File: src/rtl/serial_byte_loader.sv
// Deserialises a framed serial bit stream into a parallel word for the latch bank,
// presenting it complete on a registered d bus together with a bounded enable pulse.
module serial_byte_loader #(
  parameter int WIDTH       = 8,
  parameter bit LSB_FIRST   = 1'b1,
  parameter int HOLD_CYCLES = 1
) (
  input  logic             clk_i,
  input  logic             reset_i,
  input  logic             start_i,
  input  logic             sdata_i,
  input  logic             sdata_valid_i,
  output logic [WIDTH-1:0] d_o,
  output logic             enable_o,
  output logic             busy_o,
  output logic             frame_err_o
);

  localparam int CW = $clog2(WIDTH + 1);
  localparam logic [CW-1:0] LAST_BIT = CW'(WIDTH - 1);
  localparam logic [CW-1:0] CNT_ONE  = CW'(1);
  localparam logic [3:0]    HOLD_CNT = 4'(HOLD_CYCLES);

  typedef enum logic [1:0] {
    IDLE,
    SHIFT,
    LOAD
  } state_t;

  state_t           state_q, state_d;
  logic [CW-1:0]    bitCnt_q, bitCnt_d;
  logic [WIDTH-1:0] shift_q, shift_d;
  logic [WIDTH-1:0] dReg_q, dReg_d;
  logic [3:0]       holdCnt_q, holdCnt_d;
  logic             enable_q, enable_d;
  logic             busy_q, busy_d;
  logic             frameErr_q, frameErr_d;
  logic [WIDTH-1:0] shiftIn;

  // The first serial bit must end up in d[0] (LSB-first) or d[WIDTH-1] (MSB-first).
  always_comb begin
    if (LSB_FIRST) begin
      shiftIn = {sdata_i, shift_q[WIDTH-1:1]};
    end else begin
      shiftIn = {shift_q[WIDTH-2:0], sdata_i};
    end
  end

  always_comb begin
    state_d    = state_q;
    bitCnt_d   = bitCnt_q;
    shift_d    = shift_q;
    dReg_d     = dReg_q;
    holdCnt_d  = holdCnt_q;
    frameErr_d = 1'b0;
    case (state_q)
      IDLE: begin
        if (start_i) begin
          state_d  = SHIFT;
          bitCnt_d = '0;
          shift_d  = '0;
        end
      end
      SHIFT: begin
        if (start_i) begin
          bitCnt_d   = '0;
          shift_d    = '0;
          frameErr_d = 1'b1;
        end else if (sdata_valid_i) begin
          shift_d  = shiftIn;
          bitCnt_d = bitCnt_q + CNT_ONE;
          if (bitCnt_q == LAST_BIT) begin
            state_d   = LOAD;
            dReg_d    = shiftIn;
            holdCnt_d = HOLD_CNT;
          end
        end
      end
      LOAD: begin
        // Inputs are deliberately ignored here; only the hold countdown matters.
        if (holdCnt_q <= 4'd1) begin
          state_d   = IDLE;
          holdCnt_d = 4'd0;
        end else begin
          holdCnt_d = holdCnt_q - 4'd1;
        end
      end
      default: state_d = IDLE;
    endcase
    enable_d = (state_d == LOAD);
    busy_d   = (state_d != IDLE);
  end

  always_ff @(posedge clk_i) begin
    if (reset_i) begin
      state_q    <= IDLE;
      bitCnt_q   <= '0;
      shift_q    <= '0;
      dReg_q     <= '0;
      holdCnt_q  <= 4'd0;
      enable_q   <= 1'b0;
      busy_q     <= 1'b0;
      frameErr_q <= 1'b0;
    end else begin
      state_q    <= state_d;
      bitCnt_q   <= bitCnt_d;
      shift_q    <= shift_d;
      dReg_q     <= dReg_d;
      holdCnt_q  <= holdCnt_d;
      enable_q   <= enable_d;
      busy_q     <= busy_d;
      frameErr_q <= frameErr_d;
    end
  end

  assign d_o         = dReg_q;
  assign enable_o    = enable_q;
  assign busy_o      = busy_q;
  assign frame_err_o = frameErr_q;

endmodule

File: config.mk
export PLATFORM = ihp-sg13g2
export DESIGN_NAME = serial_byte_loader
export DESIGN_NICKNAME = d
export VERILOG_FILES = /design/src/rtl/serial_byte_loader.sv
export SDC_FILE = /design/constraint.sdc
export NUM_CORES = 1
export LEC_CHECK = 0
export BUFFER_PORTS_ARGS = -buffer_cell sg13g2_buf_2
export CAP_MARGIN = 10
export CORE_UTILIZATION = 45
export CTS_BUF_LIST = sg13g2_buf_4
export CTS_CLUSTER_DIAMETER = 40
export CTS_CLUSTER_SIZE = 4
export DETAILED_ROUTE_END_ITERATION = 10
export PLACE_DENSITY = 0.66
export RECOVER_POWER = 50
export SLEW_MARGIN = 15
export SYNTH_ARGS = -nofsm -noshare
export SYNTH_HDL_FRONTEND = slang
export SYNTH_SLANG_ARGS = --single-unit
File: constraint.sdc
create_clock -name clk_i -period 0.95 [get_ports clk_i]
set_input_delay 0.19 -clock clk_i [delete_from_list [all_inputs] [get_ports clk_i]]
set_output_delay 0.19 -clock clk_i [all_outputs]
set_load 0.05 [all_outputs]
# Word level (Yosys, flattened, before mapping)
# Cells that the tools add are included.
classes:
  n_mux: 20
  add_sub_neg: 2
  n_eq_ne: 9
  reduce_logical: 8
  bitwise_logic: 2
  order_cmp: 1
op_table:
  columns: ["operator", "n"]
  rows:
  - ["4-bit 2-to-1 mux", 7]
  - ["8-bit 2-to-1 mux", 3]
  - ["4-bit one-hot mux with 2 select lines", 2]
  - ["8-bit one-hot mux with 2 select lines", 1]
  - ["2-bit 2-to-1 mux", 5]
  - ["2-bit inequality test (second input constant)", 4]
  - ["4-bit AND reduction", 2]
  - ["2-bit one-hot mux with 3 select lines", 1]
  - ["2-bit nonzero test", 3]
  - ["4-bit by 1-bit adder with 4-bit output (second input constant)", 1]
  - ["2-bit equality test (second input constant)", 2]
  - ["4-bit by 3-bit equality test with 1-bit output (second input constant)", 1]
  - ["4-bit by 1-bit <= comparator with 1-bit output (second input constant)", 1]
  - ["4-bit by 1-bit subtractor with 4-bit output (second input constant)", 1]
  - ["3-bit inequality test (second input constant)", 1]
  - ["3-bit AND reduction", 1]
  - ["2-bit by 1-bit equality test with 1-bit output (second input constant)", 1]
  - ["2-bit zero test", 1]
  - ["1-bit NOT", 2]
  - ["2-bit OR reduction", 1]
  - ["1-bit 2-to-1 mux", 1]
word_totals:
  out_inout_bits: 11
  elab_cells: 50
  input_bits: 5
  reg_bits: 29

# Logic depth before layout (Yosys ltp)
# Gate-level depths: netlist of run 1.
depth:
  word_depth: 6
  mapped_depth: 5
  mapped_depth_nobuf: 4

# Worst setup path before layout of run 1
# OpenSTA, ideal clock, no wires.
synth_path:
  kind: "reg-to-reg"
  startpoint: "register state_q[1]"
  endpoint: "register dReg_q[0], in the netlist d_o[0]"
  stages_incl_launch_ff: 6
  required_ns: 0.824
  n_path_buf: 1
  setup_time_ns: 0.126
  synth_period_minus_slack_ns: 1.104
  path_slack_ns: -0.154
  arrival_time_ns: 0.978
  path_cell_list: "dfrbpq_1 -> nand2b_2 -> or4_2 -> buf_4 -> nand2_1 -> a21oi_1"
synth_via:
  elab_chain_len: 2
synth_lines:
  columns: ["item", "line_no", "text"]
  rows:
  - ["start, declared", "30", "state_t state_q, state_d;"]
  - ["start signal, assigned", "105", "state_q <= state_d;"]
  - ["2-bit by 1-bit equality test with 1-bit output", "56", "case (state_q)"]
  - ["4-bit AND reduction (no line)", null, null]
  - ["end signal, assigned", "108", "dReg_q <= dReg_d;"]
  - ["end, declared", "33", "logic [WIDTH-1:0] dReg_q, dReg_d;"]
# Every way passes these cells.
# A chain may end at the register's enable or synchronous reset.

# Final worst setup path of run 1
layout_path:
  startpoint: "register state_q[1]"
  endpoint: "register dReg_q[5], in the netlist d_o[5]"
# Same word-level chain as after synthesis.

==> results.rst, run 1 <==
.. list-table::
   :header-rows: 1

   * - Metric
     - Value
   * - Effective utilization at floorplan
     - a little under half
   * - Internal Dissipation
     - 1.786 mW
   * - Avg Inst Size Synth
     - roughly 17 µm²
   * - Part of the Yosys area used for sequential elements
     - between 50% and 60%
   * - Die Y
     - 105.2 µm
   * - Kind of cell with the highest combined delay on the critical path
     - simple AND/OR/NAND/NOR gates
   * - Number of nets in the final layout
     - just under 200
   * - TritonCTS clock tree
     - built
   * - Htree depth
     - 2
   * - Amount of wire on Metal3 after detailed routing
     - approximately 1500 µm
   * - Final core utilization
     - just over 60%
   * - Post-synth top flop
     - sg13g2_dfrbpq_1
   * - Unique cell type count in the Yosys netlist
     - 22
   * - Hold Fails Final Rpt
     - 0
   * - Cell leakage power
     - about 130 nW
   * - CTS max path bufs
     - 2
   * - Register bit total from synthesis
     - 27
   * - Portion of total power attributed to combinational logic
     - 5.1%
   * - Clock sink total
     - 27
   * - Worst IR drop on VDD
     - a little over 3000 µV
   * - Max-fanout violation count
     - 0
   * - Sequential cell fraction of total power
     - between 70% and 80%
   * - Synthesized netlist cell count
     - approximately 130
   * - Crit path launch type
     - flop
   * - Maximum number of pins on one net before global-route repair
     - 9
   * - Category of the most critical setup path
     - flop to flop
   * - Yosys warning count
     - 1
   * - Achievable frequency
     - between 1000 and 1500 MHz
   * - Portion of the clock cycle consumed by the worst path in the final layout
     - 99.49%
   * - Switching power
     - about 0.31 mW
   * - ANT nets after route
     - 0
   * - Largest area contributor in the netlist
     - sg13g2_dfrbpq_1
   * - Clk Latency, worst-skew pair
     - approximately 200 ps
   * - Crit Path Max Fanout
     - 8
   * - Relative area change from synthesis to final layout
     - 30.66%
   * - Clock share of power
     - between 20% and 30%
   * - Die area
     - around 11000 µm²
   * - # IOs
     - 16
   * - Number of tap cells added at floorplan
     - 0
   * - Cell Rows
     - 18
   * - Crit end category
     - flop
   * - Metal4 WL post-DR
     - 106 µm
   * - Horizontal die dimension
     - around 110 µm
   * - First-pass iteration count of the detailed router
     - 4
   * - Overall routing resource usage
     - under 10%
   * - Synth top area cells
     - sg13g2_dfrbpq_1 (60%), sg13g2_a21oi_1 (8.6%), sg13g2_nand2_1 (7.2%), sg13g2_nor2_1 (2.9%), sg13g2_nor3_1 (2.5%)
   * - Routed WL
     - between 3000 and 4000 µm
   * - Yosys top cell area share
     - 59.61%
   * - Fin Clk Skew
     - around 10 ps
   * - Buffering stage count on the worst path with inverters included
     - 1
   * - Vias
     - about 1100
   * - Number of global-route vias before repair
     - 1066
   * - Cell at the root of the clock tree
     - sg13g2_buf_4
   * - Number of DRC violations after detailed routing
     - 0
   * - Inserted Clock Buffers
     - 5
   * - Ratio of total power to cell area
     - 724.4 nW/µm²
   * - Standard cell with the maximum stage delay on the critical path
     - sg13g2_or4_2
   * - Clock edge transition at the registers on the reported setup and hold paths
     - ~50 ps
   * - Max incr delay on CP
     - around 300 ps
   * - Total of max-cap violations
     - 0
   * - WP data required
     - 1020 ps
   * - Final-report setup violation count
     - 0
   * - Worst Path Arrival
     - approximately 1000 ps
   * - Post-detailed-route via-to-cell ratio
     - about 5.4
   * - Proportion of total power due to net switching
     - between 10% and 20%
   * - Iter 0 DRT Violations
     - a little over 50
   * - Synth Cell Area
     - 2219 µm²
   * - Status
     - completed
   * - Worst min-delay path class
     - primary input to flop
   * - Length of routed wiring on Metal2
     - ~2300 µm
   * - Number of antenna repair diodes
     - 0
   * - Cell area after placement
     - approximately 2700 µm²
   * - Area of the placeable core
     - approximately 4700 µm²
   * - Slew at the pin closest to its max-slew limit
     - approximately 180 ps
   * - Count of filler cells inserted in the layout
     - between 200 and 300
   * - Most used standard cell by instance count after synthesis
     - sg13g2_dfrbpq_1
   * - First-pass GRT wire length
     - around 6200 µm
   * - Buffers added on ports
     - 15
   * - Share of final-layout standard cells stronger than drive strength 1
     - approximately 23%
   * - Final standard cell area without fillers
     - just under 3000 µm²
   * - Cell types with the highest counts after synthesis
     - sg13g2_dfrbpq_1 (27), sg13g2_nand2_1 (22), sg13g2_a21oi_1 (21)
   * - Cells along the critical path
     - nand2b_2 > or4_2 > buf_8 > nand2_1 > a21oi_1
   * - Dpl hpwl
     - 3074 µm
   * - Fin. max-slew vios
     - 0
   * - Unrepaired setup endpoints after global routing
     - true
   * - Final critical-path required period
     - roughly 950 ps
   * - Placer Congestion
     - about 0.44
   * - Number of antenna violations at the first check in global routing
     - 0
   * - GRT Residual Overflow
     - 0
   * - Average routed wire per standard cell
     - around 20 µm
   * - Relative slew slack
     - roughly 93%
-- worst paths after layout --
path                          from                      to  slack (ps)  depth (start not counted)
min                        reset_i  frame_err_o$_SDFF_PP0_         140                          2
max          state_q[1]$_SDFF_PP0_     d_o[5]$_SDFFE_PP0P_           5                          5
max reg2reg  state_q[1]$_SDFF_PP0_     d_o[5]$_SDFFE_PP0P_           5                          5
min reg2reg    d_o[1]$_SDFFE_PP0P_     d_o[1]$_SDFFE_PP0P_         300                          2
-- cell usage in the layout (no fill, tap or decap), drive strengths merged --
| master | instances |
|---|---|
| nor2 | 9 |
| nor4 | 5 |
| or2 | 4 |
| nand2b | 4 |
| tiehi | 27 |
| nand3 | 5 |
| nand4 | 2 |
| buf | 43 |
| or3 | 1 |
| nor3 | 6 |
| a21oi | 21 |
| nand2 | 22 |
| o21ai | 5 |
| inv | 8 |
| dfrbpq | 27 |
| nand3b | 1 |
| or4 | 1 |
| a22oi | 4 |
-- repair_timing --
item	4_1_cts	5_1_grt
setup buffers	1	2
setup endpoints to repair	1	23
pin swaps	0	8
hold buffers	0	0
resized for setup	1	12
hold endpoints to repair	0	0
-- flip-flops by register name (all words and copies together), names as in the netlist --
| signal | flops |
|---|---|
| bitCnt_q | 4 |
| holdCnt_q | 4 |
| d_o | 8 |
| state_q | 2 |
| frame_err_o | 1 |
| busy_o | 1 |
| shift_q | 7 |
-- layer usage --
metal | share of wire [%] | GRT usage (%)
Metal5 | 0 | 0
Metal4 | 2.7 | 0.3111
Metal3 | 39 | 7.350
Metal2 | 59 | 14.04
-- cell families (layout without fill, tap and decap cells) --
family | Yosys count | after routing | synth area share [%]
AO/OA/AOI/OAI | 30 | 30 | 12.59
AND/OR/NAND/NOR | 60 | 60 | 24.29
buffers and inverters | 10 | 51 | 3.189
flip-flops | 27 | 27 | 59.61
other | 1 | 27 | 0.3271
-- power by group through the flow --
stage	registers, mW	logic, mW	clock network [mW]
5_1_grt	1.54	0.118	0.504
3_5_place_dp	1.57	0.0902	0
3_3_place_gp	1.56	0.0884	0
6_report	1.54	0.108	0.449
4_1_cts	1.54	0.0903	0.461
2_1_floorplan	1.57	0.0453	0
-- metrics by stage --
stage	std cells	total power [mW]	TNS (ps)	setup WS [ps]	hold WS, ps
final	195	2.100	0	4.847	137.7
after global routing	195	2.163	-482.9	-44.23	133.0
after CTS	193	2.093	0	1.802	134.7
after detailed placement	184	1.655	-521.8	-57.94	287.8
after global placement	184	1.653	-323.4	-44.30	279.7
after floorplan	154	1.618	-643.0	-67.18	270.0
-- layout make-up --
cell class | count | area (µm²) | share of cell area [%]
inverters | 5 | 27.22 | 0.9387
repair buffers | 38 | 390.1 | 13.45
multi-input cells | 90 | 870.9 | 30.04
clock buffers | 5 | 72.58 | 2.503
tie cells | 27 | 196.0 | 6.758
flip-flops and latches | 27 | 1326 | 45.74
clock inverters | 3 | 16.33 | 0.5632
(Power assumes the default switching activity.)
==> run 2, diff against run 1 <==
- REMOVE_ABC_BUFFERS: default -> 1
==> results.rst, run 2 (synthesis results as in run 1) <==
.. list-table::
   :header-rows: 1

   * - Metric
     - Value
   * - Overall routing resource usage
     - under 10%
   * - Hold Fails Final Rpt
     - 0
   * - Worst Path Arrival
     - around 1000 ps
   * - Slack of the critical path
     - between 15 and 20 ps
   * - GR Layer Usage Metal4
     - 0%
   * - Final critical-path required period
     - 931.6 ps
   * - Inserted Clock Buffers
     - 5
   * - GRT Residual Overflow
     - 0
   * - Slew at the pin closest to its max-slew limit
     - 188.6 ps
   * - Relative area change from synthesis to final layout
     - 32.95%
   * - Clock share of power
     - a little over a fifth
   * - Hold Worst Slack
     - about 170 ps
   * - Buffers added on ports
     - 15
   * - Number of stages on the worst hold path
     - 2
   * - Die area
     - around 11000 µm²
   * - # IOs
     - 16
   * - Status
     - completed
   * - Crit Path Max Fanout
     - 8
   * - Die Y
     - between 100 and 150 µm
   * - Relative slew slack
     - a little over 90%
   * - Switching power
     - 0.3157 mW
   * - Cells along the critical path
     - nand2b_2 > or4_2 > buf_8 > nand2_1 > a21oi_2
   * - Total stage count of the critical path
     - 5
   * - Kind of cell with the highest combined delay on the critical path
     - simple AND/OR/NAND/NOR gates
   * - Max-fanout violation count
     - 0
   * - Share of final-layout standard cells stronger than drive strength 1
     - between 30% and 40%
   * - Achievable frequency
     - around 1100 MHz
   * - Vias
     - about 1100
   * - Maximum number of pins on one net before global-route repair
     - 9
   * - Pre-CTS setup slack
     - -31.40 ps
   * - Clk Latency, worst-skew pair
     - about 200 ps
   * - Category of the most critical setup path
     - flop to flop
   * - Internal Dissipation
     - around 1.8 mW
   * - Crit path launch type
     - flop
   * - Clock sink total
     - 27
   * - Worst IR drop on VDD
     - between 4000 and 5000 µV
   * - Most heavily used metal layer in global routing
     - Metal2
   * - Final-report setup violation count
     - 0
   * - Crit end category
     - flop
   * - Post-CTS Hold Fix Bufs
     - 0
   * - Setup TNS after final layout
     - 0 ps
   * - Effective utilization at floorplan
     - between 40% and 50%
   * - Sequential cell fraction of total power
     - between 70% and 80%
   * - Number of DRC violations after detailed routing
     - 0
   * - Total of max-cap violations
     - 0
   * - Buffering stage count on the worst path with inverters included
     - 1
   * - Standard cell with the maximum stage delay on the critical path
     - sg13g2_or4_2
   * - WP data required
     - 1030 ps
   * - Portion of the clock cycle consumed by the worst path in the final layout
     - a little over nine tenths
   * - Final standard cell area without fillers
     - 2950 µm²
   * - Area of the placeable core
     - ~4700 µm²
   * - Proportion of total power due to net switching
     - about 15%
   * - Cell at the root of the clock tree
     - sg13g2_buf_4
   * - Iter 0 DRT Violations
     - 57
   * - Cell leakage power
     - ~120 nW
   * - GRT Metal2 Usage
     - between 10% and 20%
   * - Routed WL
     - between 3000 and 4000 µm
   * - Average routed wire per standard cell
     - a little under 20 µm
   * - Cell Rows
     - 18
   * - Count of filler cells inserted in the layout
     - 253
   * - Ratio of total power to cell area
     - slightly above 700 nW/µm²
   * - Cell area after placement
     - 2705 µm²
   * - First-pass iteration count of the detailed router
     - 4
   * - First-pass GRT wire length
     - approximately 6100 µm
   * - Clock edge transition at the registers on the reported setup and hold paths
     - about 50 ps
   * - Slack of the worst reg-to-reg path
     - between 15 and 20 ps
   * - Portion of total power attributed to combinational logic
     - 5.3%
   * - Htree depth
     - 2
   * - TritonCTS clock tree
     - built
   * - Worst min-delay path class
     - primary input to flop
   * - Number of antenna repair diodes
     - 0
   * - Unrepaired setup endpoints after global routing
     - true
   * - Number of antenna violations at the first check in global routing
     - 0
   * - Number of nets in the final layout
     - 204
   * - Fin Clk Skew
     - roughly 7.1 ps
   * - Placer Congestion
     - between 0.4 and 0.5
   * - Most used cells in the layout excluding fill and tap cells
     - sg13g2_tiehi (27), sg13g2_dfrbpq_1 (25), sg13g2_buf_2 (22)
   * - Dpl hpwl
     - 2853 µm
   * - Most common library cell in the layout ignoring fill and taps
     - sg13g2_tiehi
   * - Number of flip-flops in the largest register
     - 8
   * - ANT nets after route
     - 0
   * - Number of global-route vias before repair
     - 1072
   * - Fin. max-slew vios
     - 0
   * - Number of tap cells added at floorplan
     - 0
   * - Worst-case reg-to-reg path depth
     - 5
   * - Max incr delay on CP
     - approximately 280 ps
   * - Post-detailed-route via-to-cell ratio
     - around 5.3
   * - Metal3 usage
     - about 8.1%
   * - CTS max path bufs
     - 2
   * - Horizontal die dimension
     - 105.2 µm
-- run 2: metrics by stage --
step / util, % / power [mW] / std cells
floorplan: - / 1.609 / 149
global placement: 57.13 / 1.656 / 188
detailed placement: 57.13 / 1.657 / 188
CTS: 58.93 / 2.094 / 195
global route: 62.30 / 2.157 / 198
finish: 62.30 / 2.096 / 198
-- run 2: metal layers --
layer | wire length (µm) | part of all wire, %
Metal2 | 2213 | 57
Metal3 | 1591 | 41
Metal4 | 53 | 1.4
Metal5 | 0 | 0
-- run 2: area by class of cell --
type / count / area [µm²] / area share [%]
clock inverter: 1 / 5.443 / 0.1845
clock buffer: 5 / 72.58 / 2.460
inverter: 5 / 27.22 / 0.9225
timing repair buffer: 43 / 399.2 / 13.53
multi-input combinational: 90 / 923.5 / 31.30
sequential: 27 / 1326 / 44.96
tie: 27 / 196.0 / 6.642
-- run 2: timing repair --
item                       4_1_cts  5_1_grt
setup buffers                    1        4
setup endpoints to repair        7       23
pin swaps                        0       16
resized for setup                0       29
-- run 2: power by group through the flow --
stage	logic [mW]	clock network, mW	registers, mW
2_1_floorplan	0.0367	0	1.57
3_3_place_gp	0.0911	0	1.56
3_5_place_dp	0.0922	0	1.56
4_1_cts	0.0934	0.459	1.54
5_1_grt	0.122	0.494	1.54
6_report	0.111	0.441	1.54
-- run 2: final timing paths --
check / to / startpoint
worst min register to register: d_o[0]$_SDFFE_PP0P_ / d_o[0]$_SDFFE_PP0P_
worst max register to register: d_o[3]$_SDFFE_PP0P_ / state_q[1]$_SDFF_PP0_
worst max-delay path: d_o[3]$_SDFFE_PP0P_ / state_q[1]$_SDFF_PP0_
worst min-delay path: bitCnt_q[1]$_SDFFE_PP0P_ / reset_i
-- run 2: worst reg2reg max path: cells and delay by family (launching register included) --
| kind | cells | stage delay, ps |
|---|---|---|
| buffers and inverters | 1 | 110 |
| AO/OA/AOI/OAI | 1 | 50 |
| AND/OR/NAND/NOR | 3 | 460 |
| flip-flops | 1 | 190 |
==> run 3, diff against run 2 <==
- PLACE_DENSITY: 0.66 -> 0.63
- clock period: 0.95 -> 1.05 ns (I/O delays scaled with it)
==> results.rst, run 3 (synthesis results as in run 1) <==
.. list-table::
   :header-rows: 1

   * - Metric
     - Value
   * - Fin. max-slew vios
     - 0
   * - Portion of the clock cycle consumed by the worst path in the final layout
     - roughly 90%
   * - Metal4 WL post-DR
     - about 60 µm
   * - WP data required
     - 1120 ps
   * - Slew at the pin closest to its max-slew limit
     - 220.9 ps
   * - Achievable frequency
     - approximately 1100 MHz
   * - Setup TNS after final layout
     - 0 ps
   * - Standard cell with the maximum stage delay on the critical path
     - sg13g2_dfrbpq_1
   * - Worst IR drop on VDD
     - 9227 µV
   * - Vias
     - approximately 1000
   * - Number of antenna violations at the first check in global routing
     - 0
   * - Cell Rows
     - 18
   * - Relative area change from synthesis to final layout
     - 21.83%
   * - Portion of total power attributed to combinational logic
     - under 10%
   * - Clk Latency, worst-skew pair
     - about 190 ps
   * - Post-detailed-route via-to-cell ratio
     - around 5.5
   * - Kind of cell with the highest combined delay on the critical path
     - simple AND/OR/NAND/NOR gates
   * - Number of antenna repair diodes
     - 0
   * - Number of global-route vias before repair
     - between 1000 and 1500
   * - Maximum number of pins on one net before global-route repair
     - 9
   * - Cell at the root of the clock tree
     - sg13g2_buf_4
   * - GRT Residual Overflow
     - 0
   * - Final standard cell area without fillers
     - between 2000 and 3000 µm²
   * - Most used cells in the layout excluding fill and tap cells
     - sg13g2_dfrbpq_1 (27), sg13g2_tiehi (27), sg13g2_buf_1 (24)
   * - Die area
     - about 11000 µm²
   * - Clock share of power
     - 20.6%
   * - Clock sink total
     - 27
   * - Dpl hpwl
     - between 2000 and 3000 µm
   * - Clock edge transition at the registers on the reported setup and hold paths
     - 50 ps
   * - Final core utilization
     - around 57%
   * - Number of DRC violations after detailed routing
     - 0
   * - Number of flip-flops in the largest register
     - 8
   * - Die Y
     - 105.2 µm
   * - Metal3 usage
     - about 7.6%
   * - Switching power
     - ~0.26 mW
   * - Overall routing resource usage
     - under 10%
   * - Worst min-delay path class
     - primary input to flop
   * - Horizontal die dimension
     - ~110 µm
   * - Final-report setup violation count
     - 0
   * - Internal Dissipation
     - 1.594 mW
   * - TritonCTS clock tree
     - built
   * - Crit Path Max Fanout
     - 6
   * - Hold Fails Final Rpt
     - 0
   * - Buffering stage count on the worst path with inverters included
     - 1
   * - Number of tap cells added at floorplan
     - 0
   * - Area of the placeable core
     - 4736 µm²
   * - Number of nets in the final layout
     - about 190
   * - Length of routed wiring on Metal2
     - approximately 1900 µm
   * - Inserted Clock Buffers
     - 5
   * - Max-fanout violation count
     - 0
   * - Crit end category
     - flop
   * - Buffers added on ports
     - 15
   * - # IOs
     - 16
   * - Category of the most critical setup path
     - flop to flop
   * - Proportion of total power due to net switching
     - about 14%
   * - Unrepaired setup endpoints after global routing
     - false
   * - Worst Path Arrival
     - between 1000 and 1500 ps
   * - Sequential cell fraction of total power
     - between 70% and 80%
   * - ANT nets after route
     - 0
   * - Htree depth
     - 2
   * - Most heavily used metal layer in global routing
     - Metal2
   * - Cell leakage power
     - 132.7 nW
   * - Average routed wire per standard cell
     - between 15 and 20 µm
   * - GR Layer Usage Metal4
     - 0%
   * - Share of final-layout standard cells stronger than drive strength 1
     - under 10%
   * - Relative slew slack
     - between 90 and 100%
   * - Post-Place Cells
     - between 150 and 200
   * - Fin Clk Skew
     - ~4.4 ps
   * - Max incr delay on CP
     - 230 ps
   * - Effective utilization at floorplan
     - a little under half
   * - First-pass GRT wire length
     - 5688 µm
   * - First-pass iteration count of the detailed router
     - 4
   * - Cell area after placement
     - roughly 2600 µm²
   * - CTS max path bufs
     - 2
   * - GRT Metal2 Usage
     - between 10% and 20%
   * - Cells along the critical path
     - nand2_1 > buf_1 > nor4_1 > nand3b_1 > o21ai_1
   * - Placer Congestion
     - roughly 0.46
   * - Crit path launch type
     - flop
   * - Total of max-cap violations
     - 0
   * - Iter 0 DRT Violations
     - 59
   * - Finished Layout Cells
     - roughly 190
   * - Final critical-path required period
     - ~940 ps
   * - Routed WL
     - around 3400 µm
   * - Status
     - completed
   * - Hold Worst Slack
     - between 150 and 200 ps
   * - Amount of wire on Metal3 after detailed routing
     - roughly 1500 µm
   * - Ratio of total power to cell area
     - 685.4 nW/µm²
run 3: cell types whose count changed in the layout (fill, tap and decap cells not counted), moves of 2 or more:
cell             before  now
sg13g2_buf_2         22    7
sg13g2_nand2_1       11   22
sg13g2_nand2_2       11    0
sg13g2_buf_1         17   24
sg13g2_a21oi_1       16   21
sg13g2_a21oi_2        5    0
sg13g2_nor2_1         6    9
sg13g2_nor2_2         3    0
sg13g2_buf_8          2    0
sg13g2_dfrbpq_1      25   27
sg13g2_dfrbpq_2       2    0
run 3: layout make-up:
| type | count | area, µm² |
|---|---|---|
| clock buffers | 5 | 72.58 |
| clock inverters | 1 | 5.443 |
| fillers | 278 | 2032 |
| inverters | 5 | 27.22 |
| multi-input cells | 90 | 827.4 |
| flip-flops and latches | 27 | 1323 |
| tie cells | 27 | 196.0 |
| repair buffers | 32 | 252.2 |
run 3: power groups by stage:
stage / Clock, mW / Sequential (mW) / Combinational (mW)
floorplan: 0 / 1.42 / 0.0332
global placement: 0 / 1.42 / 0.0753
detailed placement: 0 / 1.42 / 0.0755
CTS: 0.402 / 1.40 / 0.0757
global route: 0.437 / 1.40 / 0.0831
finish: 0.381 / 1.40 / 0.0737
run 3: what timing repair did:
item / CTS / global route
setup buffers: 0 / 2
endpoints found under the hold margin: 0 / 0
endpoints found under the setup margin: 0 / 6
resized for setup: 0 / 2
hold buffers: 0 / 0
run 3: layer usage:
metal / up-vias / share of wire (%)
Metal1: 556 / -
Metal5: - / 0.18
Metal2: 447 / 55
Metal4: 2 / 1.8
Metal3: 17 / 43
run 3: path summary, 6_finish.rpt:
path	startpoint	to	slack (ps)	depth (start not counted)
min reg2reg	d_o[1]$_SDFFE_PP0P_	d_o[1]$_SDFFE_PP0P_	300	2
min	reset_i	bitCnt_q[1]$_SDFFE_PP0P_	200	2
max reg2reg	bitCnt_q[0]$_SDFFE_PP0P_	bitCnt_q[3]$_SDFFE_PP0P_	110	5
max	bitCnt_q[0]$_SDFFE_PP0P_	bitCnt_q[3]$_SDFFE_PP0P_	110	5
run 3: stage by stage:
stage	total power, mW	setup WS [ps]
floorplan	1.456	-64.89
global placement	1.492	54.22
detailed placement	1.493	48.16
CTS	1.875	47.74
global route	1.916	3.691
finish	1.853	105.3
